**src/rtl/elevator_scan_ctrl.sv**
```systemverilog
// Single-car SCAN elevator controller: latches floor calls and serves them in sweep order,
// with per-floor travel time, a reloadable door dwell and a saturating idle detector.
module elevator_scan_ctrl #(
   parameter int N_FLOORS    = 8,
   parameter int FLOOR_W     = $clog2(N_FLOORS),
   parameter int MOVE_CYCLES = 2,
   parameter int DOOR_CYCLES = 3,
   parameter int IDLE_LIMIT  = 10
) (
   input  logic                clk,
   input  logic                rst,
   input  logic [N_FLOORS-1:0] req,
   output logic [FLOOR_W-1:0]  cur_floor,
   output logic                dir_up,
   output logic                moving,
   output logic                door_open,
   output logic                arrive,
   output logic [N_FLOORS-1:0] pending,
   output logic                idle_flag
);
   localparam int TMR_MAX = (MOVE_CYCLES > DOOR_CYCLES) ? MOVE_CYCLES : DOOR_CYCLES;
   localparam int TMR_W   = $clog2(TMR_MAX + 1);
   localparam int IDL_W   = $clog2(IDLE_LIMIT + 1);
   localparam logic [N_FLOORS-1:0] FLOOR_ONE = {{(N_FLOORS-1){1'b0}}, 1'b1};
   localparam logic [TMR_W-1:0]    MOVE_LAST = TMR_W'(MOVE_CYCLES - 1);
   localparam logic [TMR_W-1:0]    DOOR_LAST = TMR_W'(DOOR_CYCLES - 1);
   localparam logic [IDL_W-1:0]    IDLE_MAX  = IDL_W'(IDLE_LIMIT);

   typedef enum logic [1:0] {S_IDLE, S_MOVE, S_DOOR} state_t;

   state_t              state;
   logic [TMR_W-1:0]    timer;
   logic [IDL_W-1:0]    idle_cnt;

   logic [FLOOR_W-1:0]  step_floor;
   logic [FLOOR_W-1:0]  eval_floor;
   logic [N_FLOORS-1:0] eval_bit;
   logic [N_FLOORS-1:0] cur_bit;
   logic [N_FLOORS-1:0] above;
   logic [N_FLOORS-1:0] below;
   logic                ahead_any;
   logic                behind_any;
   logic                here;
   logic                move_done;
   logic                door_reload;
   logic                door_done;
   logic                evaluate;
   logic                go_door;
   logic                go_move;
   logic                go_flip;
   logic                stay_idle;
   logic [N_FLOORS-1:0] pending_nxt;
   logic [IDL_W-1:0]    idle_cnt_nxt;

   // The scan decision is taken for the floor the car will occupy after this edge:
   // the next floor when a move step completes, otherwise the current one.
   always_comb begin
      step_floor = dir_up ? cur_floor + 1'b1 : cur_floor - 1'b1;
      move_done  = (state == S_MOVE) && (timer == MOVE_LAST);
      eval_floor = move_done ? step_floor : cur_floor;
      eval_bit   = FLOOR_ONE << eval_floor;
      cur_bit    = FLOOR_ONE << cur_floor;
      above      = '0;
      below      = '0;
      for (int i = 0; i < N_FLOORS; i++) begin
         above[i] = FLOOR_W'(i) > eval_floor;
         below[i] = FLOOR_W'(i) < eval_floor;
      end
      ahead_any  = |(pending & (dir_up ? above : below));
      behind_any = |(pending & (dir_up ? below : above));
      here       = |(pending & eval_bit);

      // A call for the open floor keeps the door open instead of being latched.
      door_reload = (state == S_DOOR) && (|(req & cur_bit));
      door_done   = (state == S_DOOR) && !door_reload && (timer == DOOR_LAST);
      evaluate    = (state == S_IDLE) || move_done || door_done;
      go_door     = evaluate && here;
      go_move     = evaluate && !here && (ahead_any || behind_any);
      go_flip     = go_move && !ahead_any;

      pending_nxt = (pending | (req & ~((state == S_DOOR) ? cur_bit : '0)))
                    & ~(go_door ? eval_bit : '0);

      stay_idle    = (state == S_IDLE) && !go_door && !go_move;
      idle_cnt_nxt = !stay_idle ? '0 :
                     (idle_cnt == IDLE_MAX) ? idle_cnt : idle_cnt + 1'b1;
   end

   always_ff @(posedge clk or negedge rst) begin
      if (!rst) begin
         state     <= S_IDLE;
         cur_floor <= '0;
         dir_up    <= 1'b1;
         moving    <= 1'b0;
         door_open <= 1'b0;
         arrive    <= 1'b0;
         pending   <= '0;
         idle_flag <= 1'b0;
         timer     <= '0;
         idle_cnt  <= '0;
      end else begin
         pending   <= pending_nxt;
         idle_cnt  <= idle_cnt_nxt;
         idle_flag <= (idle_cnt_nxt == IDLE_MAX);
         arrive    <= move_done;
         if (move_done) cur_floor <= step_floor;

         if (evaluate) begin
            timer <= '0;
            if (go_door) begin
               state     <= S_DOOR;
               moving    <= 1'b0;
               door_open <= 1'b1;
            end else if (go_move) begin
               state     <= S_MOVE;
               moving    <= 1'b1;
               door_open <= 1'b0;
               if (go_flip) dir_up <= ~dir_up;
            end else begin
               state     <= S_IDLE;
               moving    <= 1'b0;
               door_open <= 1'b0;
            end
         end else if (door_reload) begin
            timer <= '0;
         end else begin
            timer <= timer + 1'b1;
         end
      end
   end
endmodule

```
**config.mk**
```make
export PLATFORM = ihp-sg13g2
export DESIGN_NAME = elevator_scan_ctrl
export DESIGN_NICKNAME = d
export VERILOG_FILES = /design/src/rtl/elevator_scan_ctrl.sv
export SDC_FILE = /design/constraint.sdc
export NUM_CORES = 1
export LEC_CHECK = 0
export ABC_AREA = 1
export BUFFER_PORTS_ARGS = -buffer_cell sg13g2_buf_2
export CORE_MARGIN = 22
export CORE_UTILIZATION = 30
export DETAILED_ROUTE_END_ITERATION = 10
export SLEW_MARGIN = 15
export SYNTH_ARGS = -nofsm -noshare
export SYNTH_HDL_FRONTEND = slang
export SYNTH_SLANG_ARGS = --single-unit
export TNS_END_PERCENT = 20
```
**constraint.sdc**
```tcl
create_clock -name clk -period 1.4 [get_ports clk]
set_input_delay 0.28 -clock clk [delete_from_list [all_inputs] [get_ports clk]]
set_output_delay 0.28 -clock clk [all_outputs]
set_load 0.01 [all_outputs]
```
### Word level (Yosys, flattened, before mapping)

Cells that the tools add are included.

| cells by class | value |
|---|---|
| mux-type cells | 15 |
| equal/unequal tests | 6 |
| $add $sub $neg | 4 |
| $lt $le $gt $ge | 14 |
| shifts and indexed selects | 2 |
| bitwise operators | 11 |
| reduce and logical (&&, ||, !) cells | 24 |

Operators with widths:

| kind | number |
|---|---|
| $and 8x8->8 | 6 |
| $mux 8 | 4 |
| $reduce_or 8->1 | 4 |
| $not 8->8 | 2 |
| $shl 1x3->8 const A | 2 |
| $gt 3x3->1 const A | 4 |
| $logic_and 1x1->1 | 10 |
| $lt 3x3->1 const A | 3 |
| $eq 4x4->1 const B | 2 |
| $mux 4 | 2 |
| $or 8x8->8 | 1 |
| $gt 2x3->1 const A | 2 |
| $lt 1x3->1 const A | 2 |
| $lt 2x3->1 const A | 2 |
| $mux 2 | 3 |
| $mux 3 | 2 |
| $logic_not 1->1 | 5 |
| $add 4x1->4 const B | 1 |
| $eq 2x1->1 const B | 2 |
| $eq 2x2->1 const B | 2 |
| $mux 1 | 4 |
| $reduce_and 4->1 | 1 |
| $add 3x1->3 const B | 1 |
| $gt 1x3->1 const A | 1 |
| other kinds (5) | 8 |

| word-level totals | value |
|---|---|
| logic and storage cells | 86 |
| output and inout bits | 16 |
| input port bits | 10 |
| register bits | 24 |

### Longest topological paths before layout

Gate-level depths: netlist of run 1.

| logic depth | value |
|---|---|
| word-level depth | 14 |
| mapped depth | 19 |
| depth with buffers taken out | 18 |

### Worst setup path after synthesis of run 1

Ideal clock, no wire load.

| path | value |
|---|---|
| path kind | register -> register |
| from | register cur_floor[0] |
| to | register idle_flag |
| buffers on the path | 2 |
| setup time | 0.124 ns |
| setup slack | -0.104 ns |
| clock period less this slack | 1.504 ns |
| stages on the path, launching flop included | 17 |
| arrival time | 1.381 ns |
| data required time | 1.276 ns |
| path through | dfrbpq_1 -> buf_4 -> nand3_1 -> nand2_1 -> nand2_1 -> nand2_1 -> nand2_1 -> buf_4 -> nor2_1 -> nor2_1 -> a21oi_1 -> nand3_1 -> nor2_2 -> nand2_1 -> nand2_2 -> nand3_1 -> nor2b_1 |

| between the ends | value |
|---|---|
| word-level cells in the longest chain between the ends | 14 |
| elaborated cells on any way between the ends | 46 |
| classes of those cells | add/sub (2); order compare (14); eq/ne (1); shift (2); mux (5); bitwise (4); reduce/logical (18) |

RTL lines:

| item | RTL line | text |
|---|---|---|
| from (decl) | 13 | `output logic [FLOOR_W-1:0] cur_floor,` |
| from (signal assigned) | 106 | `if (move_done) cur_floor <= step_floor;` |
| parallel branches: the longest is 11 deep, another holds $sub 3x1->3 | n/a |  |
| $logic_and 1x1->1 * | 84 | `stay_idle = (state == S_IDLE) && !go_door && !go_move;` |
| $mux 4 * | 85 | `idle_cnt_nxt = !stay_idle ? '0 :` |
| $eq 4x4->1 * | 104 | `idle_flag <= (idle_cnt_nxt == IDLE_MAX);` |
| to (signal assigned) | 104 |  |
| to (decl) | 19 | `output logic idle_flag` |

Mark *: on every way between the ends.
A chain may end at the register's enable or synchronous reset.

==> flow_metrics.py, run 1 <==
metrics = {
    "timing": {
        "tightest_slew_ns": 0.236,
        "rsz0062_at_grt": "yes",
        "finalWorstSetupSlack_ns": -0.224,
        "holdWs_ns": 0.292,
        "fin_crit_ns": 1.62,
        "drv_fanout": 0,
        "slew-limit-headroom": 0.906,
        "max_freq_mhz": 616,
        "drv_slew": 0,
        "finalSetupViolations": 16,
        "hold_viol_final": 0,
        "setup_tns_ns": -3.09,
        "fin_skew_ns": 0.00404,
        "period_share": 1.16,
    },
    "clock_network": {
        "htree_num_levels": 2,
        "cts_inserted_buffers": 5,
        "clk_latency_ns": 0.19,
        "cts_root_buf": "buf_4",
        "path_clk_slew_ns": 0.05,
        "cts_sinks": 22,
        "cts_tree": "done",
        "clock_path_buffers": 2,
    },
    "power_and_ir_drop": {
        "p_int_w": 0.00210,
        "pwr-share-seq": 0.341,
        "combPwrFrac": 0.573,
        "leakagePower_nw": 343,
        "p_clk_frac": 0.086,
        "powerDensity_mw_per_mm2": 890,
        "power_w": 0.00342,
        "swShare": 0.385,
        "switchingPower_w": 0.00132,
        "vdd_drop_max_v": 0.0156,
    },
    "synthesis": {
        "netlist.area_leader.share": 0.385,
        "synth_cell_types": 24,
        "syn_area_sq_mm": 0.00280,
        "syn-num-nets": 237,
        "synthXorXnorAreaFrac": 0.0311,
        "synth_warnings": 1,
        "ys_ff_latch": 22,
        "avgSynthCellArea_sq_um": 12.3,
        "synth_comb_area_leader": "simple AND/OR/NAND/NOR gates",
        "synth_area_leaders": "dfrbpq_1, nand2_1, nor2_1",
        "synth_compound_area_frac": 0.105,
        "synthMuxAreaShare": 0,
        "synth_top_area_cell": "dfrbpq_1",
        "synth-simple-area-share": 0.398,
        "seq_area_frac_synth": 0.385,
        "syn_inst": 227,
    },
    "global_route": {
        "grt_pass1_wl_mm": 10.0,
        "overflow": 0,
        "grt_pass1_vias": 1756,
        "antenna_found_initial": 0,
        "grt.total_usage": 0.0456,
        "grt_max_degree": 9,
    },
    "worst_setup_path": {
        "cp_max_fo": 7,
        "end_kind": "flip-flop",
        "critical_path_buf_inv_count": 3,
        "worstSetupPathType": "reg2reg",
        "crit_chain": "inv_2, nand2_2, nor2_2, nand2_2, buf_1, xnor2_1, buf_2, nand2_1, nand2_2, nand2_1, nor2b_1, nand2_1, nor2_2, nand2_2, nand2_2, nand3_1, nor2b_1",
        "cpPeakStageDelay_ns": 0.19,
        "worstPathArrival_ns": 1.70,
        "crit_path_frequent_cell": "nand2_2",
        "crit_family": "simple AND/OR/NAND/NOR gates",
        "start_kind": "flip-flop",
        "crit_required_ns": 1.47,
        "cp_slowest_cell": "dfrbpq_2",
    },
    "floorplan": {
        "die_y_um": 141,
        "start_util": 0.307,
        "die_area_sq_mm": 0.0198,
        "io_pins": 26,
        "taps": 0,
        "die_w_um": 141,
        "core_sq_mm": 0.00912,
        "rows": 25,
    },
    "placement": {
        "dp_hpwl_mm": 5.20,
        "routabilityCongestion": 0.514,
        "io_buffers": 25,
        "place_ws_ns": -0.262,
    },
    "route": {
        "routed_via_density": 5.32,
        "num_vias": 1783,
        "ant_nets": 0,
        "dr.pass1.iters": 4,
        "wl_per_cell_um": 19.7,
        "drt_iter0_drc": 66,
        "routed_wl_mm": 6.61,
        "drc": 0,
    },
    "final_layout": {
        "layout.nets": 344,
        "final_cell_mix": "buf_1, buf_2, nand2_1, inv_1, nand2_2",
        "antenna_cells": 0,
        "area_growth_pct": 37.2,
        "drive_gt1_frac": 0.278,
        "layout_commonest_cell": "buf_1",
    },
    "worst_hold_path": {
        "worstHoldPathType": "in2async",
    },
    "status": {
        "status": "finished, violations left",
        "violations": "setup timing",
    },
    "job": {
        "maxCapViolations": 0,
    },
}
==> cell type report <==
cell class	instances	area [sq um]
fill	607	5270
multi-input combinational	170	1630
sequential	22	1090
timing repair buffer	104	862
inverter	31	176
clock buffer	6	79.8
clock inverter	2	10.9
==> timing repair <==
item | 4_1_cts | 5_1_grt
setup buffers | 8 | 9
pin swaps | 17 | 14
hold buffers | 0 | 0
setup endpoints to repair | 18 | 18
resized for setup | 23 | 13
==> cell usage after synthesis, drive strengths merged <==
cell / n
buf: 4
nor2b: 10
nand3: 18
nor3: 9
nand2: 55
and2: 1
nand3b: 1
nand2b: 5
dfrbpq: 22
a21oi: 9
xor2: 2
a21o: 2
o21ai: 10
a22oi: 9
nand4: 1
nor2: 33
inv: 31
xnor2: 4
nor4: 1
==> power groups by stage <==
stage | Sequential, W | Combinational, W | Clock (W)
2_1_floorplan | 0.00119 | 0.000999 | 0
3_3_place_gp | 0.00117 | 0.00164 | 0
4_1_cts | 0.00116 | 0.00184 | 0.000296
6_report | 0.00117 | 0.00196 | 0.000293
3_5_place_dp | 0.00117 | 0.00163 | 0
5_1_grt | 0.00118 | 0.00216 | 0.000317
==> metrics by stage <==
| stage | cells | instance area, sq um | utilization |
|---|---|---|---|
| 6_report | 335 | 3840 | 0.421 |
| 5_1_grt | 335 | 3840 | 0.421 |
| 4_1_cts | 327 | 3740 | 0.410 |
| 3_5_place_dp | 311 | 3480 | 0.382 |
| 3_3_place_gp | 311 | 3480 | 0.382 |
| 2_1_floorplan | 227 | 2860 | - |
==> state kept, by name, indices dropped and copies added (netlist names) <==
| signal | cells |
|---|---|
| dir_up | 1 |
| state | 1 |
| idle_cnt | 4 |
| arrive | 1 |
| timer | 2 |
| cur_floor | 3 |
| pending | 8 |
| door_open | 1 |
| idle_flag | 1 |
==> layer usage <==
| metal | part of all wire | wire length, um | GRT usage | up-vias |
|---|---|---|---|---|
| Metal1 | - | - | - | 961 |
| Metal2 | 0.50 | 3290 | 0.110 | 776 |
| Metal3 | 0.46 | 3030 | 0.0762 | 44 |
| Metal4 | 0.041 | 269 | 0 | 2 |
| Metal5 | 0.0021 | 14 | 0 | - |
==> worst reg2reg max path, delay by kind of cell (launching register included) <==
kind	cells	stage delay (ns)
buffers and inverters	3	0.22
xor gates and xnor gates	1	0.13
DFF	1	0.19
and+or+nand+nor	13	0.98
==> cells by family after synthesis <==
logic type	after synthesis
AND/OR/NAND/NOR	134
buffers and inverters	35
AO/OA/AOI/OAI	30
flip-flops	22
XOR/XNOR	6
==> path summary, 6_finish.rpt <==
path                           start         end  slack (ns)  depth (start not counted)
min reg2reg                 timer[0]    timer[0]        0.34                          2
min in group clk              req[4]  pending[4]        0.30                          3
max in group asynchronous        rst  pending[5]        0.81                          2
min                              rst   idle_flag        0.29                          1
max                        door_open   idle_flag       -0.22                         17
max reg2reg                door_open   idle_flag       -0.22                         17
Power figures use the tool's default switching activity.
==> run 2, diff against run 1 <==
--- a/config.mk
+++ b/config.mk
@@ -10,6 +10,7 @@
 export CORE_MARGIN = 22
 export CORE_UTILIZATION = 30
 export DETAILED_ROUTE_END_ITERATION = 10
+export MAX_ROUTING_LAYER = Metal4
 export SLEW_MARGIN = 15
 export SYNTH_ARGS = -nofsm -noshare
 export SYNTH_HDL_FRONTEND = slang
==> flow_metrics.py, run 2 (synthesized netlist as in run 1, its figures left out) <==
metrics = {
    "status": {
        "status": "finished, violations left",
        "violations": "setup timing",
    },
    "timing": {
        "drv_slew": 0,
        "hold_viol_final": 0,
        "slew-limit-headroom": 0.907,
        "tightest_slew_ns": 0.234,
        "max_freq_mhz": 617,
        "finalSetupViolations": 16,
        "finalWorstSetupSlack_ns": -0.220,
        "fin_crit_ns": 1.62,
        "period_share": 1.16,
        "fin_skew_ns": 0.00534,
        "rsz0062_at_grt": "yes",
        "drv_fanout": 0,
    },
    "route": {
        "wl_per_cell_um": 19.9,
        "routed_via_density": 5.30,
        "num_vias": 1770,
        "drc": 0,
        "dr.pass1.iters": 4,
        "routed_wl_mm": 6.64,
        "drt_iter0_drc": 82,
        "ant_nets": 0,
    },
    "final_layout": {
        "drive_gt1_frac": 0.281,
        "fillers": 605,
        "antenna_cells": 0,
        "area_growth_pct": 37.0,
        "largest_reg_flops": 8,
        "layout.nets": 343,
        "stdcell_area_sq_mm": 0.00384,
        "reg_top3": "pending (8), idle_cnt (4), cur_floor (3)",
        "final_cell_mix": "buf_1, buf_2, nand2_1, inv_1, nand2_2",
        "post-route-util": 0.421,
        "top_register": "pending",
        "layout_commonest_cell": "buf_1",
    },
    "worst_setup_path": {
        "reg2reg_depth": 15,
        "reg2reg_slack_ns": -0.22,
        "end_kind": "flip-flop",
        "crit_path_frequent_cell": "nand2_2",
        "worstSetupPathType": "reg2reg",
        "cp_max_fo": 8,
        "start_kind": "flip-flop",
        "reg2reg_to": "pending[1]",
        "worstPathArrival_ns": 1.67,
        "crit_chain": "inv_2, nand2_2, nor2_2, nand2_2, buf_1, xnor2_1, buf_2, nand2_1, nor2_1, nor3_2, nand2_2, nor2_1, nor2_2, buf_8, a22oi_1",
        "r2r_start": "door_open",
        "cpPeakStageDelay_ns": 0.19,
        "crit_required_ns": 1.45,
        "cp_slowest_cell": "dfrbpq_2",
    },
    "power_and_ir_drop": {
        "leakagePower_nw": 343,
        "powerDensity_mw_per_mm2": 890,
        "vdd_drop_max_v": 0.0157,
    },
    "floorplan": {
        "io_pins": 26,
        "die_w_um": 141,
        "die_y_um": 141,
        "taps": 0,
        "start_util": 0.307,
        "rows": 25,
        "core_sq_mm": 0.00912,
        "die_area_sq_mm": 0.0198,
    },
    "clock_network": {
        "cts_sinks": 22,
        "cts_root_buf": "buf_4",
        "path_clk_slew_ns": 0.05,
        "clk_latency_ns": 0.19,
        "clock_path_buffers": 2,
        "cts_inserted_buffers": 5,
        "htree_num_levels": 2,
        "cts_tree": "done",
    },
    "placement": {
        "dp_hpwl_mm": 5.20,
        "routabilityCongestion": 0.636,
        "io_buffers": 25,
        "place_area_sq_mm": 0.00348,
    },
    "global_route": {
        "antenna_found_initial": 0,
        "grt_pass1_vias": 1758,
        "grt_pass1_wl_mm": 10.0,
        "grt_max_degree": 9,
        "overflow": 0,
        "grt.total_usage": 0.0634,
    },
    "job": {
        "maxCapViolations": 0,
    },
    "worst_hold_path": {
        "worstHoldPathType": "in2async",
    },
}
run 2: changes by cell type in the layout (fill, tap and decap cells not counted), sizes merged:
cell / delta
buf: -1
run 2: worst max path at each step:
stage | startpoint | end | slack (ns) | cells after the start
floorplan | door_open | idle_flag | -0.06 | 15
global placement | door_open | idle_flag | -0.26 | 16
detailed placement | door_open | idle_flag | -0.26 | 16
CTS | timer[1] | idle_flag | -0.18 | 17
global route | door_open | idle_flag | -0.37 | 17
finish | door_open | pending[1] | -0.22 | 15
run 2: layout make-up:
cell class                 count  area (sq um)  area share
clock buffer                   6          79.8      0.0208
sequential                    22          1090       0.284
clock inverter                 2          10.9     0.00284
timing repair buffer         103           855       0.223
multi-input combinational    170          1630       0.424
inverter                      31           176      0.0458
run 2: critical path: cells and delay by family, from the launching register on:
kind | cells | cell delay [ns]
flops | 1 | 0.19
simple gates | 9 | 0.74
compound gates | 1 | 0.10
xor+xnor | 1 | 0.13
buf+inv | 4 | 0.31
run 2: metal layers:
metal,track usage,vias to the layer above,wire (um)
Metal4,0,0,196
Metal1,-,957,-
Metal5,-,-,0
Metal3,0.0764,40,3040
Metal2,0.109,773,3400
run 2: timing repair:
action | CTS | global route
gates resized for setup | 23 | 14
setup buffers | 8 | 8
setup endpoints to repair | 18 | 18
hold buffers | 0 | 0
pin swaps | 17 | 16
run 2: through the flow:
stage                     instances  worst slack [ns]  hold WS [ns]  setup TNS (ns)  total power [W]
after CTS                       327            -0.175         0.288           -2.20          0.00330
after global placement          311            -0.262         0.322           -3.11          0.00280
after global routing            334            -0.366         0.287           -5.14          0.00365
final                           334            -0.220         0.287           -3.11          0.00342
after floorplan                 227           -0.0584         0.253          -0.236          0.00219
after detailed placement        311            -0.262         0.326           -3.28          0.00280
run 2: report_power, final:
group	internal, W	switching, W
logic	0.000872	0.00109
registers	0.00108	0.0000849
clock network	0.000144	0.000146
==> run 3, diff against run 2 <==
==> constraint.sdc (replaced) <==
create_clock -name clk -period 1.4 [get_ports clk]
set_input_delay 0.14 -clock clk [delete_from_list [all_inputs] [get_ports clk]]
set_output_delay 0.14 -clock clk [all_outputs]
set_load 0.01 [all_outputs]
==> flow_metrics.py, run 3 (synthesized netlist as in run 1, its figures left out) <==
metrics = {
    "route": {
        "wl_per_cell_um": 21.1,
        "routed_via_density": 5.42,
        "wl_metal4_um": 196,
        "num_vias": 1782,
        "drt_iter0_drc": 103,
        "drc": 0,
        "dr_wl_metal3_mm": 3.06,
        "dr.pass1.iters": 4,
        "drt-metal2-wl_mm": 3.67,
        "routed_wl_mm": 6.93,
        "ant_nets": 0,
    },
    "final_layout": {
        "stdcell_area_sq_mm": 0.00388,
        "reg_top3": "pending (8), idle_cnt (4), cur_floor (3)",
        "final_cell_mix": "buf_1, buf_2, nand2_2, inv_1, nand2_1",
        "antenna_cells": 0,
        "largest_reg_flops": 8,
        "layout.nets": 338,
        "post-route-util": 0.426,
        "top_register": "pending",
        "layout_commonest_cell": "buf_1",
        "drive_gt1_frac": 0.343,
        "area_growth_pct": 38.6,
        "fillers": 587,
        "multiInputGateArea_sq_mm": 0.00169,
        "regArea_sq_mm": 0.00109,
    },
    "worst_setup_path": {
        "worstPathArrival_ns": 1.71,
        "cp_max_fo": 7,
        "worstSetupPathType": "reg2reg",
        "crit_chain": "inv_2, nand2_2, nor2_2, nand2_2, xnor2_1, buf_1, nand2_2, nand3_1, nand2_2, nor2_2, nand2_2, nor2_2, nand2_2, nand2_2, nand3_1, nor2b_1",
        "cpPeakStageDelay_ns": 0.20,
        "crit_family": "simple AND/OR/NAND/NOR gates",
        "start_kind": "flip-flop",
        "end_kind": "flip-flop",
        "crit_required_ns": 1.47,
        "cp_slowest_cell": "xnor2_1",
        "critical_path_buf_inv_count": 2,
        "crit_path_frequent_cell": "nand2_2",
    },
    "clock_network": {
        "cts_root_buf": "buf_4",
        "clock_path_buffers": 2,
        "cts_tree": "done",
        "path_clk_slew_ns": 0.04,
        "cts_inserted_buffers": 5,
        "clk_latency_ns": 0.19,
        "htree_num_levels": 2,
        "cts_sinks": 22,
    },
    "timing": {
        "fin_skew_ns": 0.00176,
        "max_freq_mhz": 608,
        "slew-limit-headroom": 0.909,
        "period_share": 1.17,
        "drv_fanout": 0,
        "finalWorstSetupSlack_ns": -0.244,
        "setup_tns_ns": -3.02,
        "tightest_slew_ns": 0.227,
        "rsz0062_at_grt": "yes",
        "finalSetupViolations": 16,
        "hold_viol_final": 0,
        "fin_crit_ns": 1.64,
        "drv_slew": 0,
    },
    "global_route": {
        "overflow": 0,
        "grt_pass1_wl_mm": 10.3,
        "grt_pass1_vias": 1764,
        "grt_max_degree": 9,
        "antenna_found_initial": 0,
        "grt.total_usage": 0.0647,
    },
    "placement": {
        "io_buffers": 25,
        "routabilityCongestion": 0.639,
        "place_area_sq_mm": 0.00346,
        "place_ws_ns": -0.274,
        "dp_hpwl_mm": 5.29,
    },
    "worst_hold_path": {
        "worstHoldPathType": "in2async",
    },
    "floorplan": {
        "rows": 25,
        "io_pins": 26,
        "die_area_sq_mm": 0.0198,
        "start_util": 0.307,
        "core_sq_mm": 0.00912,
        "taps": 0,
        "die_w_um": 141,
        "die_y_um": 141,
    },
    "status": {
        "status": "finished, violations left",
        "violations": "setup timing",
    },
    "power_and_ir_drop": {
        "vdd_drop_max_v": 0.00947,
        "powerDensity_mw_per_mm2": 903,
        "leakagePower_nw": 347,
    },
    "job": {
        "maxCapViolations": 0,
    },
}
-- run 3: worst paths after layout --
| check | to | depth (start not counted) | slack [ns] | startpoint |
|---|---|---|---|---|
| min | door_open | 1 | 0.15 | rst |
| min reg2reg | pending[7] | 2 | 0.35 | pending[7] |
| max in group asynchronous | pending[5] | 2 | 0.95 | rst |
| min in group clk | pending[7] | 3 | 0.15 | req[7] |
| max reg2reg | idle_flag | 16 | -0.24 | door_open |
| max | idle_flag | 16 | -0.24 | door_open |
-- run 3: area by class of cell --
class | instances | area share
multi-input cells | 170 | 0.435
flip-flops and latches | 22 | 0.280
repair buffers | 98 | 0.216
inverters | 31 | 0.0458
clock buffers | 6 | 0.0206
clock inverters | 2 | 0.00280
-- run 3: metrics by stage --
| step | total power, W | hold WS, ns | cells |
|---|---|---|---|
| 2_1_floorplan | 0.00219 | 0.237 | 227 |
| 3_3_place_gp | 0.00280 | 0.322 | 308 |
| 3_5_place_dp | 0.00281 | 0.327 | 308 |
| 4_1_cts | 0.00327 | 0.142 | 322 |
| 5_1_grt | 0.00375 | 0.148 | 329 |
| 6_report | 0.00350 | 0.146 | 329 |
-- run 3: worst register-to-register path, stage by stage (launching register included) --
cell      delay (ns)
dfrbpq_2        0.19
inv_2           0.03
nand2_2         0.04
nor2_2          0.16
nand2_2         0.11
xnor2_1         0.20
buf_1           0.13
nand2_2         0.06
nand3_1         0.06
nand2_2         0.07
nor2_2          0.07
nand2_2         0.06
nor2_2          0.08
nand2_2         0.06
nand2_2         0.05
nand3_1         0.09
nor2b_1         0.07
-- run 3: layer usage --
layer | up-vias | share of wire | track usage
Metal1 | 944 | - | -
Metal4 | 0 | 0.028 | 0
Metal5 | - | 0 | -
Metal3 | 49 | 0.44 | 0.0762
Metal2 | 789 | 0.53 | 0.114
-- run 3: timing repair --
| action | in CTS | in global routing |
|---|---|---|
| cloned | 0 | 0 |
| endpoints found under the setup margin | 18 | 18 |
| setup buffers | 8 | 7 |
| hold buffers | 0 | 0 |
| gates resized for setup | 25 | 32 |
| pin swaps | 17 | 18 |
-- run 3: power by group --
group | total (W) | internal, W | switching (W)
registers | 0.00117 | 0.00108 | 0.0000860
logic | 0.00205 | 0.000909 | 0.00114
clock network | 0.000287 | 0.000144 | 0.000142
total | 0.00350 | 0.00213 | 0.00137
